===== src/rtl/stopwatch_pkg.sv =====
// Shared types for the stopwatch command sequencer: FSM states, button-event priority.
// STOPWATCH_LAP_EN adds the SPLIT state; without it the encoding holds IDLE/RUN/PAUSE only.
package stopwatch_pkg;

  localparam int DEBOUNCE_DEFAULT = 20;
  localparam int DEBOUNCE_CNT_W   = 8;

`ifdef STOPWATCH_LAP_EN
  typedef enum logic [1:0] {
    S_IDLE  = 2'd0,
    S_RUN   = 2'd1,
    S_PAUSE = 2'd2,
    S_SPLIT = 2'd3
  } state_e;
`else
  typedef enum logic [1:0] {
    S_IDLE  = 2'd0,
    S_RUN   = 2'd1,
    S_PAUSE = 2'd2
  } state_e;
`endif

  typedef enum logic [2:0] {
    EV_NONE       = 3'd0,
    EV_LAP        = 3'd1,
    EV_START_STOP = 3'd2,
    EV_MAX        = 3'd3,
    EV_CLEAR      = 3'd4
  } event_e;

  // Only the highest-priority event in a cycle acts; the rest are dropped.
  function automatic event_e pickEvent(input logic clearEv,
                                       input logic maxEv,
                                       input logic startStopEv,
                                       input logic lapEv);
    if (clearEv)          return EV_CLEAR;
    else if (maxEv)       return EV_MAX;
    else if (startStopEv) return EV_START_STOP;
    else if (lapEv)       return EV_LAP;
    else                  return EV_NONE;
  endfunction

endpackage


===== src/rtl/stopwatch_button_conditioner.sv =====
// Push-button conditioner: 2-flop synchroniser, tick-paced debouncer, rising-edge press pulse.
// Unaffected by STOPWATCH_LAP_EN; the top decides how many instances exist.
module button_conditioner
  import stopwatch_pkg::*;
#(
  parameter int DEBOUNCE_TICKS = DEBOUNCE_DEFAULT
) (
  input  logic i_clk,
  input  logic i_reset,
  input  logic i_tick,
  input  logic i_btn,
  output logic o_press
);

  localparam logic [DEBOUNCE_CNT_W-1:0] LAST_TICK = DEBOUNCE_CNT_W'(DEBOUNCE_TICKS - 1);

  logic [1:0]                r_sync;
  logic [DEBOUNCE_CNT_W-1:0] r_count;
  logic                      r_stable;
  logic                      r_stablePrev;
  logic                      r_press;

  // The counter only advances while the synchronised level disagrees with the
  // debounced one, so any glitch back to the old level restarts the count.
  always_ff @(posedge i_clk) begin
    if (i_reset) begin
      r_sync       <= '0;
      r_count      <= '0;
      r_stable     <= 1'b0;
      r_stablePrev <= 1'b0;
      r_press      <= 1'b0;
    end else begin
      r_sync <= {r_sync[0], i_btn};
      if (r_sync[1] == r_stable) begin
        r_count <= '0;
      end else if (i_tick) begin
        if (r_count == LAST_TICK) begin
          r_stable <= r_sync[1];
          r_count  <= '0;
        end else begin
          r_count <= r_count + 1'b1;
        end
      end
      r_stablePrev <= r_stable;
      r_press      <= r_stable & ~r_stablePrev;
    end
  end

  assign o_press = r_press;

endmodule


===== src/rtl/stopwatch_ctrl.sv =====
// Stopwatch command sequencer: conditions the buttons and runs the run/pause/split FSM.
// Define STOPWATCH_LAP_EN to build the lap conditioner, SPLIT state, lap_capture and disp_hold.
module stopwatch_ctrl
  import stopwatch_pkg::*;
#(
  parameter int DEBOUNCE_TICKS = DEBOUNCE_DEFAULT
) (
  input  logic clk,
  input  logic reset,
  input  logic tick_1khz,
  input  logic btn_start_stop,
  input  logic btn_clear,
  input  logic btn_lap,
  input  logic max_reached,
  output logic count_en,
  output logic cnt_clr,
  output logic lap_capture,
  output logic disp_hold,
  output logic status_led
);

  state_e r_state;
  state_e w_nextState;
  event_e w_event;
  logic   w_startStopPress;
  logic   w_clearPress;
  logic   w_lapPress;
  logic   w_maxEvent;
  logic   w_running;
  logic   w_clrNext;
  logic   w_lapNext;
  logic   r_cntClr;
  logic   r_lapCapture;

  button_conditioner #(.DEBOUNCE_TICKS(DEBOUNCE_TICKS)) u_condStartStop (
    .i_clk(clk), .i_reset(reset), .i_tick(tick_1khz),
    .i_btn(btn_start_stop), .o_press(w_startStopPress)
  );

  button_conditioner #(.DEBOUNCE_TICKS(DEBOUNCE_TICKS)) u_condClear (
    .i_clk(clk), .i_reset(reset), .i_tick(tick_1khz),
    .i_btn(btn_clear), .o_press(w_clearPress)
  );

`ifdef STOPWATCH_LAP_EN
  button_conditioner #(.DEBOUNCE_TICKS(DEBOUNCE_TICKS)) u_condLap (
    .i_clk(clk), .i_reset(reset), .i_tick(tick_1khz),
    .i_btn(btn_lap), .o_press(w_lapPress)
  );
  assign w_running = (r_state == S_RUN) || (r_state == S_SPLIT);
`else
  logic w_unusedLap;
  assign w_unusedLap = btn_lap;
  assign w_lapPress  = 1'b0;
  assign w_running   = (r_state == S_RUN);
`endif

  // The terminal count only counts as an event while the counter is moving.
  assign w_maxEvent = max_reached & w_running;

  always_ff @(posedge clk) begin
    if (reset) begin
      r_state      <= S_IDLE;
      r_cntClr     <= 1'b0;
      r_lapCapture <= 1'b0;
    end else begin
      r_state      <= w_nextState;
      r_cntClr     <= w_clrNext;
      r_lapCapture <= w_lapNext;
    end
  end

  always_comb begin
    w_nextState = r_state;
    w_clrNext   = 1'b0;
    w_lapNext   = 1'b0;
    w_event     = pickEvent(w_clearPress, w_maxEvent, w_startStopPress, w_lapPress);
    case (w_event)
      EV_CLEAR: begin
        w_nextState = S_IDLE;
        w_clrNext   = 1'b1;
      end
      EV_MAX: w_nextState = S_PAUSE;
      EV_START_STOP: begin
        case (r_state)
          S_IDLE:  w_nextState = S_RUN;
          S_RUN:   w_nextState = S_PAUSE;
          S_PAUSE: if (!max_reached) w_nextState = S_RUN;
`ifdef STOPWATCH_LAP_EN
          S_SPLIT: w_nextState = S_PAUSE;
`endif
          default: w_nextState = S_IDLE;
        endcase
      end
`ifdef STOPWATCH_LAP_EN
      // Lap splits a running count and rejoins it; elsewhere it is ignored.
      EV_LAP: begin
        if (r_state == S_RUN) begin
          w_nextState = S_SPLIT;
          w_lapNext   = 1'b1;
        end else if (r_state == S_SPLIT) begin
          w_nextState = S_RUN;
        end
      end
`endif
      default: w_nextState = r_state;
    endcase
  end

  assign count_en   = w_running;
  assign status_led = w_running;
  assign cnt_clr    = r_cntClr;
`ifdef STOPWATCH_LAP_EN
  assign lap_capture = r_lapCapture;
  assign disp_hold   = (r_state == S_SPLIT);
`else
  assign lap_capture = 1'b0;
  assign disp_hold   = 1'b0;
`endif

endmodule


===== config.mk =====
export PLATFORM = ihp-sg13g2
export DESIGN_NAME = stopwatch_ctrl
export DESIGN_NICKNAME = d
export VERILOG_FILES = /design/src/rtl/stopwatch_pkg.sv /design/src/rtl/stopwatch_button_conditioner.sv /design/src/rtl/stopwatch_ctrl.sv
export SDC_FILE = /design/constraint.sdc
export NUM_CORES = 1
export LEC_CHECK = 0
export BUFFER_PORTS_ARGS = -buffer_cell sg13g2_buf_2
export CORE_MARGIN = 20
export CORE_UTILIZATION = 55
export DETAILED_ROUTE_END_ITERATION = 7
export PLACE_DENSITY = 0.88
export SLEW_MARGIN = 15
export SYNTH_ARGS = -nofsm -noshare
export SYNTH_HDL_FRONTEND = slang
export SYNTH_HIERARCHICAL = 1
export SYNTH_SLANG_ARGS = --single-unit

===== constraint.sdc =====
create_clock -name clk -period 1.1 [get_ports clk]
set_clock_uncertainty 0.05 [all_clocks]
set_input_delay 0.11 -clock clk [delete_from_list [all_inputs] [get_ports clk]]
set_output_delay 0.11 -clock clk [all_outputs]
set_load 0.02 [all_outputs]

Yosys cells after proc, flatten, opt, wreduce, memory -nomap -nowiden
Cells that the tools add are included.
{"block": "classes", "bitwise": 7, "n_eq_ne": 10, "n_addsub": 2, "reduce_logical": 7, "n_mux": 9}
{"cell": "$add A8 B1 Y8 const B", "count": 2}
{"cell": "$eq A8 B5 Y1 const B", "count": 2}
{"cell": "$mux W8", "count": 2}
{"cell": "$pmux W2 S3", "count": 2}
{"cell": "$eq A3 B2 Y1 const B", "count": 2}
{"cell": "$mux W2", "count": 3}
{"cell": "$reduce_and A3 Y1", "count": 2}
{"cell": "$not A1 Y1", "count": 4}
{"cell": "$reduce_or A2 Y1", "count": 2}
{"cell": "$and A1 B1 Y1", "count": 3}
{"cell": "$eq A3 B3 Y1 const B", "count": 1}
{"cell": "$mux W3", "count": 1}
{"cell": "$ne A3 B3 Y1 const B", "count": 1}
{"cell": "$reduce_bool A3 Y1", "count": 1}
{"cell": "$eq A1 B1 Y1", "count": 2}
{"cell": "$eq A2 B1 Y1 const B", "count": 1}
{"cell": "$eq A2 B2 Y1 const B", "count": 1}
{"cell": "$logic_not A2 Y1", "count": 1}
{"cell": "$reduce_and A2 Y1", "count": 1}
{"cell": "$mux W1", "count": 1}
{"block": "totals", "out_inout_bits": 5, "in_bits": 7, "register_bits": 29, "word_cells": 47}

Depth between registers and ports, before layout
Gate-level depths: netlist of the first run.
{"block": "logic_depth", "word_depth": 7, "mapped_depth": 4, "ltp_nobuf": 4}

Hierarchy
The synthesis of the first run kept the hierarchy.
{"module": "button_conditioner", "cells_per_inst": 55, "instances": 2, "area_each_um2": 1072.3, "seq_area_each_um2": 636.9}
{"module": "stopwatch_ctrl", "cells_per_inst": 21, "instances": 1, "area_each_um2": 324.7, "seq_area_each_um2": 147.0}

Least setup slack after synthesis of the first run
OpenSTA, ideal clock, no wires.
{"block": "synth_timing", "kind": "flip-flop to flip-flop", "startpoint": "register u_condClear.r_count[2]", "endpoint": "register u_condClear.r_stable", "setup_slack_ns": 0.273, "arrival_time_ns": 0.659, "stages_incl_launch_ff": 5, "required_ns": 0.932, "synth_period_minus_slack_ns": 0.827, "n_path_buf": 0, "setup_ns": 0.118, "path_cell_list": "dfrbpq_1 > or2_1 > nor4_2 > nand2_1 > mux2_1"}
{"block": "synth_via", "elab_chain_cells": 2}
{"element": "start: declaration", "line": "stopwatch_button_conditioner.sv:18", "text": "logic [DEBOUNCE_CNT_W-1:0] r_count;"}
{"element": "start signal: assignment", "line": "stopwatch_button_conditioner.sv:41", "text": "r_count <= r_count + 1'b1;"}
{"element": "$eq A8 B5 Y1", "line": "stopwatch_button_conditioner.sv:37", "text": "if (r_count == LAST_TICK) begin"}
{"element": "$reduce_and A3 Y1 (no line)"}
{"element": "end signal: assignment", "line": "stopwatch_button_conditioner.sv:38", "text": "r_stable <= r_sync[1];"}
{"element": "end: declaration", "line": "stopwatch_button_conditioner.sv:19", "text": "logic r_stable;"}
Every way passes these cells.
A chain may end at the register's enable or synchronous reset.

Final worst setup path of the first run
{"block": "layout_timing", "startpoint": "input reset", "endpoint": "register u_condStartStop.r_sync[0]"}
{"element": "start: declaration", "line": "stopwatch_ctrl.sv:9", "text": "input logic reset,"}
{"element": "end signal: assignment", "line": "stopwatch_button_conditioner.sv:33", "text": "r_sync <= {r_sync[0], i_btn};"}
{"element": "end: declaration", "line": "stopwatch_button_conditioner.sv:17", "text": "logic [1:0] r_sync;"}
No word-level cell between the ends.

==> impl_metrics.csv, run 1 <==
group,metric,value,unit
global_routing,grt_overflow,0,
sta,slew_violations,0,
synthesis,syn-cell-area,2469,um2
sta,tightest_slew,221.4,ps
setup_path,r2r_start,"u_condClear/r_count[2]",
setup_path,cp_slowest_cell,"dlygate4sd3_1",
setup_path,cp.required,1160,ps
drt,wl,3541,um
place,gp_congestion,0.4678,
sta,drv_fanout,0,
clock_tree,clock_path_buffers,2,
drt,ant_nets,0,
clock_tree,hold_buffers,5,
drt,wl_metal2,2258,um
sta,tns,0,ps
drt,vias,959,
drt,wl_metal4,96,um
sta,setup_viol,0,
global_routing,grt_pass1_vias,974,
synthesis,syn_area_per_cell,18.85,um2
place,numPortBuffers,8,
clock_tree,cts_tree,"done",
sta,fin_crit_sh,89.24,%
setup_path,critical_path.max_fanout,8,
power_and_ir_drop,power_leakage,0.09943,uW
synthesis,syn_inst,131,
setup_path,worst_setup_path_end_kind,"register",
drt,wl_metal3,1186,um
power_and_ir_drop,powerDensity,651.9,nW/um2
setup_path,ff2ff_setup_slack,160,ps
drt,highest_layer,"Metal4",
synthesis,ys.flop_type,"dfrbpq_1",
synthesis,post_synth_num_cell_types,24,
power_and_ir_drop,switching_share,14.44,%
cells_and_area,layout-drive-gt1-share,12.71,%
sta,fmax,1019,MHz
synthesis,synth.top_cell.area_share,57.53,%
floorplan,n_tap_cell,0,
cells_and_area,area_growth,17.56,%
min_path,holdCritStartpoint,"tick_1khz",
global_routing,antenna_found_initial,0,
run_status,status,"complete, no violations",
synthesis,synth_seq_cells,29,
synthesis,synth_top_area_cell,"dfrbpq_1",
clock_tree,clock_latency,220,ps
setup_path,startpoint,"reset",
sta,rsz0062_at_grt,"no",
power_and_ir_drop,power_switching,273.2,uW
drt,vias_per_cell,5.298,
setup_path,start_kind,"input port",
synthesis,synth_commonest_cells,"29 x dfrbpq_1, 15 x nor2b_1, 12 x nor2_1, 12 x xor2_1, 11 x nand2_1",
floorplan,ios,12,
clock_tree,cts-htree-levels,3,
global_routing,grt_max_degree,9,
clock_tree,clockRootBuffer,"buf_2",
floorplan,start_util,57.60,%
sta,hold_viol_final,0,
synthesis,synth.most_common_cell,"dfrbpq_1",
power_and_ir_drop,p_seq_share,75.6,%
drt,drtIter0Drc,106,
setup_path,arrival,1040,ps
sta,layout_min_cycle_time,981.6,ps
floorplan,core,4287,um2
synthesis,synth_area_leaders,"dfrbpq_1 58%, xor2_1 7.1%, nor2b_1 5.5%, nor2_1 3.5%, nand2_1 3.2%",
cells_and_area,finalNetCount,187,
floorplan,dieArea,11450,um2
floorplan,chipHeight,107.0,um
clock_tree,cts_sinks,29,
setup_path,critPathKind,"in2reg",
floorplan,die_w,107.0,um
setup_path,path_common_cell,"dlygate4sd3_1",
power_and_ir_drop,comb_power_share,2.9,%
place,pre_cts_slack,153.5,ps
cells_and_area,n_antenna_cell,0,
flow_run,cap_violations,0,
sta,relSlewSlack,91.17,%
synthesis,yosysSeqAreaShare,57.53,%
drt,drc,0,
clock_tree,numCtsBuffers,9,
sta,fin_ws,118.4,ps
clock_tree,cts.repair.resized,0,
drt,wl_per_cell,19.56,um
global_routing,grt_pass1_wl,5716,um
min_path,holdCritPathClass,"in2reg",
setup_path,crit_chain,"dlygate4sd3_1 > buf_2 > nor2b_1 > dlygate4sd3_1",
place,dp_hpwl,2542,um
drt,drt_pass1_iterations,4,
power_and_ir_drop,p_int,1619,uW
power_and_ir_drop,clockPowerShare,21.5,%
synthesis,yosys_warnings,5,
global_routing,track_usage,4.837,%
clock_tree,clkSlewWorstSetupHoldPaths,50,ps
setup_path,max_stage_delay,380,ps
floorplan,rows,17,
power_and_ir_drop,ir_worst_vdd,0.006389,V
clock_tree,post-cts-setup-buffer-count,0,
## final cells by class
| type | instances | area (um2) |
|---|---|---|
| fill | 206 | 1384 |
| sequential | 29 | 1421 |
| multi-input combinational | 95 | 997.9 |
| clock inverter | 3 | 16.33 |
| clock buffer | 9 | 81.65 |
| timing repair buffer | 14 | 161.5 |
| tie | 31 | 225.0 |
## layout by cell type, fill, tap and decap left out
| cell | n |
|---|---|
| tiehi | 29 |
| inv_1 | 3 |
| dfrbpq_1 | 29 |
| buf_2 | 17 |
| mux2_1 | 2 |
| buf_1 | 1 |
| a21oi_1 | 6 |
| o21ai_1 | 1 |
| a22oi_1 | 1 |
| nor2b_1 | 15 |
| nor3_2 | 1 |
| dlygate4sd3_1 | 5 |
| and3_1 | 3 |
| nand2b_1 | 6 |
| nand4_1 | 4 |
| nor3_1 | 2 |
| nand2_1 | 11 |
| nand3_1 | 4 |
| nand3b_1 | 2 |
| tielo | 2 |
| or2_1 | 2 |
| xnor2_1 | 2 |
| nor4_2 | 3 |
| xor2_1 | 12 |
| nor2_1 | 12 |
| or3_2 | 2 |
| and2_1 | 4 |
## metal layers
layer	track usage, %	vias up
Metal1	-	522
Metal2	14.97	408
Metal3	5.650	29
Metal4	0	0
Metal5	0	-
## cell families after synthesis
kind of cell | after synthesis | synth area share, %
XOR/XNOR | 14 | 8.229
AO/OA/AOI/OAI | 8 | 3.011
other | 4 | 1.176
AND/OR/NAND/NOR | 71 | 27.70
flip-flops | 29 | 57.53
buffers and inverters | 3 | 0.8817
multiplexers | 2 | 1.470
## state kept, by name (all words and copies together) (netlist names)
name,count
u_condClear/r_count,8
u_condStartStop/r_count,8
r_state,2
u_condClear/r_sync,2
u_condStartStop/r_sync,2
cnt_clr,1
u_condClear/o_press,1
u_condClear/r_stable,1
u_condClear/r_stablePrev,1
u_condStartStop/o_press,1
u_condStartStop/r_stable,1
u_condStartStop/r_stablePrev,1
## path summary, 6_finish.rpt
| path | to | cells past startpoint |
|---|---|---|
| max | u_condStartStop/r_sync[0] | 4 |
| min | u_condClear/r_count[0] | 3 |
| max reg2reg | u_condClear/r_stable | 4 |
| min reg2reg | u_condStartStop/o_press | 1 |
## worst max-delay path: cells and delay by family
kind	cells	cell delay [ps]
buf+inv	3	860
simple gates	1	80
## per-stage QoR
step,cell area (um2),power [uW],std cells,util [%],hold WS [ps]
4_1_cts,2903,1903,181,67.71,76.72
3_3_place_gp,2723,1489,164,63.52,167.2
6_report,2903,1892,181,67.71,85.05
2_1_floorplan,2665,1476,158,-,112.8
5_1_grt,2903,1952,181,67.71,75.07
3_5_place_dp,2723,1491,164,63.52,175.2
## power groups by stage
stage | clock network (uW) | logic, uW | registers (uW)
after CTS | 423 | 51.4 | 1430
final | 407 | 54.9 | 1430
after floorplan | 0 | 26.3 | 1450
after global routing | 463 | 61.5 | 1430
after global placement | 0 | 38.5 | 1450
after detailed placement | 0 | 40.4 | 1450
Power figures use the tool's default switching activity.
==> run 2: changes to the inputs <==
--- a/config.mk
+++ b/config.mk
@@ -10,8 +10,10 @@
 export CORE_UTILIZATION = 55
 export DETAILED_ROUTE_END_ITERATION = 7
 export PLACE_DENSITY = 0.88
+export REMOVE_ABC_BUFFERS = 1
 export SLEW_MARGIN = 15
 export SYNTH_ARGS = -nofsm -noshare
 export SYNTH_HDL_FRONTEND = slang
 export SYNTH_HIERARCHICAL = 1
 export SYNTH_SLANG_ARGS = --single-unit
+export TNS_END_PERCENT = 20
==> impl_metrics.csv, run 2 (synthesis results as in run 1) <==
group,metric,value,unit
min_path,holdCritPathClass,"in2reg",
drt,drc,0,
floorplan,rows,17,
floorplan,dieArea,11450,um2
drt,vias,967,
cells_and_area,finalNetCount,186,
drt,ant_nets,0,
sta,fmax,976.8,MHz
global_routing,use_metal2,13.96,%
setup_path,worst_setup_path_end_kind,"register",
global_routing,track_usage,4.527,%
global_routing,grt_busiest_layer,"Metal2",
global_routing,antenna_found_initial,0,
run_status,status,"complete, no violations",
global_routing,grt_pass1_wl,5414,um
clock_tree,clockRootBuffer,"buf_2",
power_and_ir_drop,ir_worst_vdd,0.003613,V
global_routing,grt_util_metal4,0,%
floorplan,ios,12,
flow_run,cap_violations,0,
sta,fin_crit_sh,93.07,%
setup_path,start_kind,"input port",
setup_path,cp.required,1160,ps
setup_path,path_common_cell,"dlygate4sd3_1",
floorplan,chipHeight,107.0,um
sta,layout_min_cycle_time,1024,ps
global_routing,grt_pass1_vias,902,
clock_tree,cts_sinks,29,
place,numPortBuffers,8,
clock_tree,clock_latency,230,ps
setup_path,max_stage_delay,400,ps
clock_tree,post-cts-setup-buffer-count,0,
power_and_ir_drop,powerDensity,652.0,nW/um2
global_routing,grt_max_degree,9,
cells_and_area,area_growth,16.90,%
power_and_ir_drop,finalPower,1882,uW
cells_and_area,stdcell_count,180,
cells_and_area,layout_common_cells,"29 x dfrbpq_1, 29 x tiehi, 17 x buf_2",
clock_tree,cts-htree-levels,3,
setup_path,cp_num_buf_inv,3,
place,dp_hpwl,2473,um
cells_and_area,layout-drive-gt1-share,12.78,%
cells_and_area,largestRegisters,"u_condClear/r_count: 8 flops, u_condStartStop/r_count: 8 flops",
sta,rsz0062_at_grt,"no",
place,gp_congestion,0.4727,
setup_path,cp_slowest_cell,"dlygate4sd3_1",
place,placedCellCount,164,
drt,wl_per_cell,18.92,um
clock_tree,clock_path_buffers,2,
global_routing,use_metal3,5.323,%
floorplan,n_tap_cell,0,
setup_path,crit_chain,"dlygate4sd3_1 > buf_2 > nor2b_1 > dlygate4sd3_1",
sta,tns,0,ps
drt,drt_pass1_iterations,4,
sta,relSlewSlack,90.75,%
sta,drv_fanout,0,
clock_tree,cts_tree,"done",
clock_tree,clkSlewWorstSetupHoldPaths,50,ps
sta,setup_viol,0,
floorplan,start_util,57.60,%
setup_path,crit_family,"buffers and inverters",
setup_path,arrival,1080,ps
setup_path,ff2ff_setup_slack,140,ps
cells_and_area,n_antenna_cell,0,
clock_tree,numCtsBuffers,9,
power_and_ir_drop,power_leakage,0.09705,uW
drt,drtIter0Drc,39,
floorplan,core,4287,um2
global_routing,grt_overflow,0,
floorplan,die_w,107.0,um
setup_path,critPathKind,"in2reg",
setup_path,critical_path.max_fanout,8,
drt,vias_per_cell,5.372,
sta,slew_violations,0,
sta,hold_viol_final,0,
sta,tightest_slew,232.0,ps
drt,wl,3405,um
-- run 2: changes by cell type in the layout (fill, tap and decap cells not counted) --
cell	change
dlygate4sd3_1	-1
-- run 2: layout make-up --
cell class,instances,area [um2]
Tie cell,31,225.0
Clock buffer,9,81.65
Timing Repair Buffer,13,145.2
Fill cell,220,1401
Clock inverter,3,16.33
Sequential cell,29,1421
Multi-Input combinational cell,95,997.9
-- run 2: through the flow --
step / worst slack [ps] / cell area [um2] / utilization (%) / hold slack (ps)
final: 76.25 / 2887 / 67.33 / 77.00
after global routing: 66.06 / 2887 / 67.33 / 82.21
after CTS: 139.2 / 2887 / 67.33 / 75.76
after detailed placement: 158.9 / 2723 / 63.52 / 173.8
after global placement: 190.5 / 2723 / 63.52 / 167.5
after floorplan: 272.9 / 2644 / - / 112.8
-- run 2: worst paths after layout --
kind	startpoint	end	cells past startpoint
max	reset	u_condStartStop/r_sync[0]	4
min	tick_1khz	u_condClear/r_count[0]	3
max reg2reg	u_condStartStop/r_count[2]	u_condStartStop/r_stable	4
min reg2reg	u_condClear/r_stablePrev	u_condClear/o_press	1
-- run 2: tightest hold or removal path: stages --
cell	delay, ps
buf_2	100
xnor2_1	80
nor2_1	30
-- run 2: where the power goes --
part / internal, uW / switching [uW] / total, uW
Sequential: 1430 / 2.50 / 1430
Combinational: 21.5 / 30.2 / 51.8
Clock: 168 / 232 / 400
Total: 1620 / 264 / 1880
-- run 2: routing by layer --
| layer | up-vias | routed length (um) |
|---|---|---|
| Metal2 | 418 | 2098 |
| Metal3 | 29 | 1200 |
| Metal1 | 520 | - |
| Metal5 | - | 0 |
| Metal4 | 0 | 106 |
-- run 2: repair_timing --
action / in CTS / in global routing
hold buffers: 4 / 0
hold endpoints to repair: 3 / 0
resized for setup: 0 / 0
==> run 3: changes to the inputs <==
--- a/config.mk
+++ b/config.mk
@@ -8,6 +8,7 @@
 export BUFFER_PORTS_ARGS = -buffer_cell sg13g2_buf_2
 export CORE_MARGIN = 20
 export CORE_UTILIZATION = 55
+export CTS_BUF_LIST = sg13g2_buf_4 sg13g2_buf_8
 export DETAILED_ROUTE_END_ITERATION = 7
 export PLACE_DENSITY = 0.88
 export REMOVE_ABC_BUFFERS = 1
==> impl_metrics.csv, run 3 (synthesis results as in run 1) <==
group,metric,value,unit
clock_tree,clock_path_buffers,2,
drt,drtIter0Drc,33,
global_routing,grt_pass1_wl,5198,um
drt,drc,0,
sta,tightest_slew,227.5,ps
global_routing,antenna_found_initial,0,
clock_tree,cts_sinks,29,
sta,tns,0,ps
floorplan,chipHeight,107.0,um
global_routing,grt_pass1_vias,883,
setup_path,cp.required,1140,ps
drt,vias,908,
flow_run,cap_violations,0,
clock_tree,cts-htree-levels,3,
sta,setup_viol,0,
setup_path,critPathKind,"reg2reg",
clock_tree,clkSlewWorstSetupHoldPaths,40,ps
power_and_ir_drop,powerDensity,699.5,nW/um2
drt,vias_per_cell,5.101,
place,dp_hpwl,2473,um
global_routing,grt_max_degree,9,
floorplan,rows,17,
drt,drt_pass1_iterations,4,
power_and_ir_drop,power_leakage,0.09843,uW
floorplan,core,4287,um2
setup_path,reg2regPathDepth,4,
cells_and_area,finalNetCount,184,
cells_and_area,layout-drive-gt1-share,12.92,%
clock_tree,numCtsBuffers,9,
sta,layout_min_cycle_time,947.3,ps
drt,wl_per_cell,18.37,um
power_and_ir_drop,ir_worst_vdd,0.004069,V
setup_path,r2r-end,"u_condStartStop/r_stable",
place,numPortBuffers,8,
floorplan,n_tap_cell,0,
place,gp_congestion,0.4727,
clock_tree,hold_buffers,2,
sta,hold_viol_final,0,
setup_path,worst_setup_path_end_kind,"register",
sta,fin_crit_sh,86.12,%
floorplan,die_w,107.0,um
clock_tree,cts.repair.resized,0,
cells_and_area,largestRegisters,"u_condClear/r_count: 8 flops, u_condStartStop/r_count: 8 flops",
sta,fmax,1056,MHz
setup_path,r2r_start,"u_condStartStop/r_count[2]",
setup_path,arrival,990,ps
floorplan,ios,12,
setup_path,critical_path.max_fanout,6,
clock_tree,clock_latency,210,ps
setup_path,ff2ff_setup_slack,150,ps
sta,relSlewSlack,90.93,%
min_path,holdCritPathClass,"in2reg",
cells_and_area,final_util,67.71,%
global_routing,grt_overflow,0,
cells_and_area,n_antenna_cell,0,
setup_path,crit_end,"u_condStartStop/r_stable",
sta,drv_fanout,0,
cells_and_area,area_growth,17.56,%
drt,ant_nets,0,
floorplan,start_util,57.60,%
sta,slew_violations,0,
cells_and_area,layout_common_cells,"29 x dfrbpq_1, 29 x tiehi, 15 x nor2b_1",
floorplan,dieArea,11450,um2
clock_tree,clockRootBuffer,"buf_4",
sta,rsz0062_at_grt,"no",
clock_tree,cts_tree,"done",
setup_path,startpoint,"u_condStartStop/r_count[2]",
setup_path,start_kind,"register",
global_routing,track_usage,4.320,%
clock_tree,post-cts-setup-buffer-count,0,
drt,wl,3270,um
run_status,status,"complete, no violations",
[run 3: cell count changes in the layout (fill, tap and decap cells not counted), sizes merged]
cell / delta
dlygate4sd3: -2
[run 3: how the worst min path moves through the flow]
| stage | startpoint | endpoint | slack [ps] | cells after the start |
|---|---|---|---|---|
| after floorplan | reset | cnt_clr | 110 | 1 |
| after global placement | u_condClear/r_stablePrev | u_condClear/o_press | 170 | 1 |
| after detailed placement | u_condClear/r_stablePrev | u_condClear/o_press | 170 | 1 |
| after CTS | reset | u_condStartStop/r_sync[0] | 20 | 2 |
| after global routing | reset | u_condStartStop/r_sync[0] | 20 | 2 |
| final | reset | u_condStartStop/r_sync[0] | 30 | 2 |
[run 3: report_power, final]
part / internal [uW] / total [uW] / switching (uW)
Combinational: 17.7 / 47.0 / 29.3
Sequential: 1430 / 1440 / 2.45
Clock: 306 / 548 / 241
[run 3: metal layers]
layer	GRT usage [%]	wire, um	up-vias
Metal1	-	-	519
Metal2	12.95	2065	375
Metal3	5.356	1147	14
Metal5	0	0	-
Metal4	0	57	0
[run 3: stage by stage]
stage	hold slack, ps	total power [uW]	worst slack [ps]	std cells	instance area, um2
floorplan	112.8	1475	272.9	155	2644
global placement	167.5	1489	190.5	164	2723
CTS	18.44	2041	149.2	178	2903
detailed placement	173.8	1491	158.9	164	2723
finish	26.54	2031	152.7	178	2903
global route	17.25	2100	86.67	178	2903
[run 3: layout make-up]
| type | instances | area [um2] |
|---|---|---|
| Clock inverter | 3 | 16.33 |
| Multi-Input combinational cell | 95 | 997.9 |
| Tie cell | 31 | 225.0 |
| Fill cell | 210 | 1384 |
| Sequential cell | 29 | 1421 |
| Clock buffer | 9 | 130.6 |
| Timing Repair Buffer | 11 | 112.5 |
[run 3: worst max-delay path, stage by stage, from the launching register on]
cell and delay, ps:
dfrbpq_1 220, or2_1 130, nor4_2 170, nand2_1 110, mux2_1 150
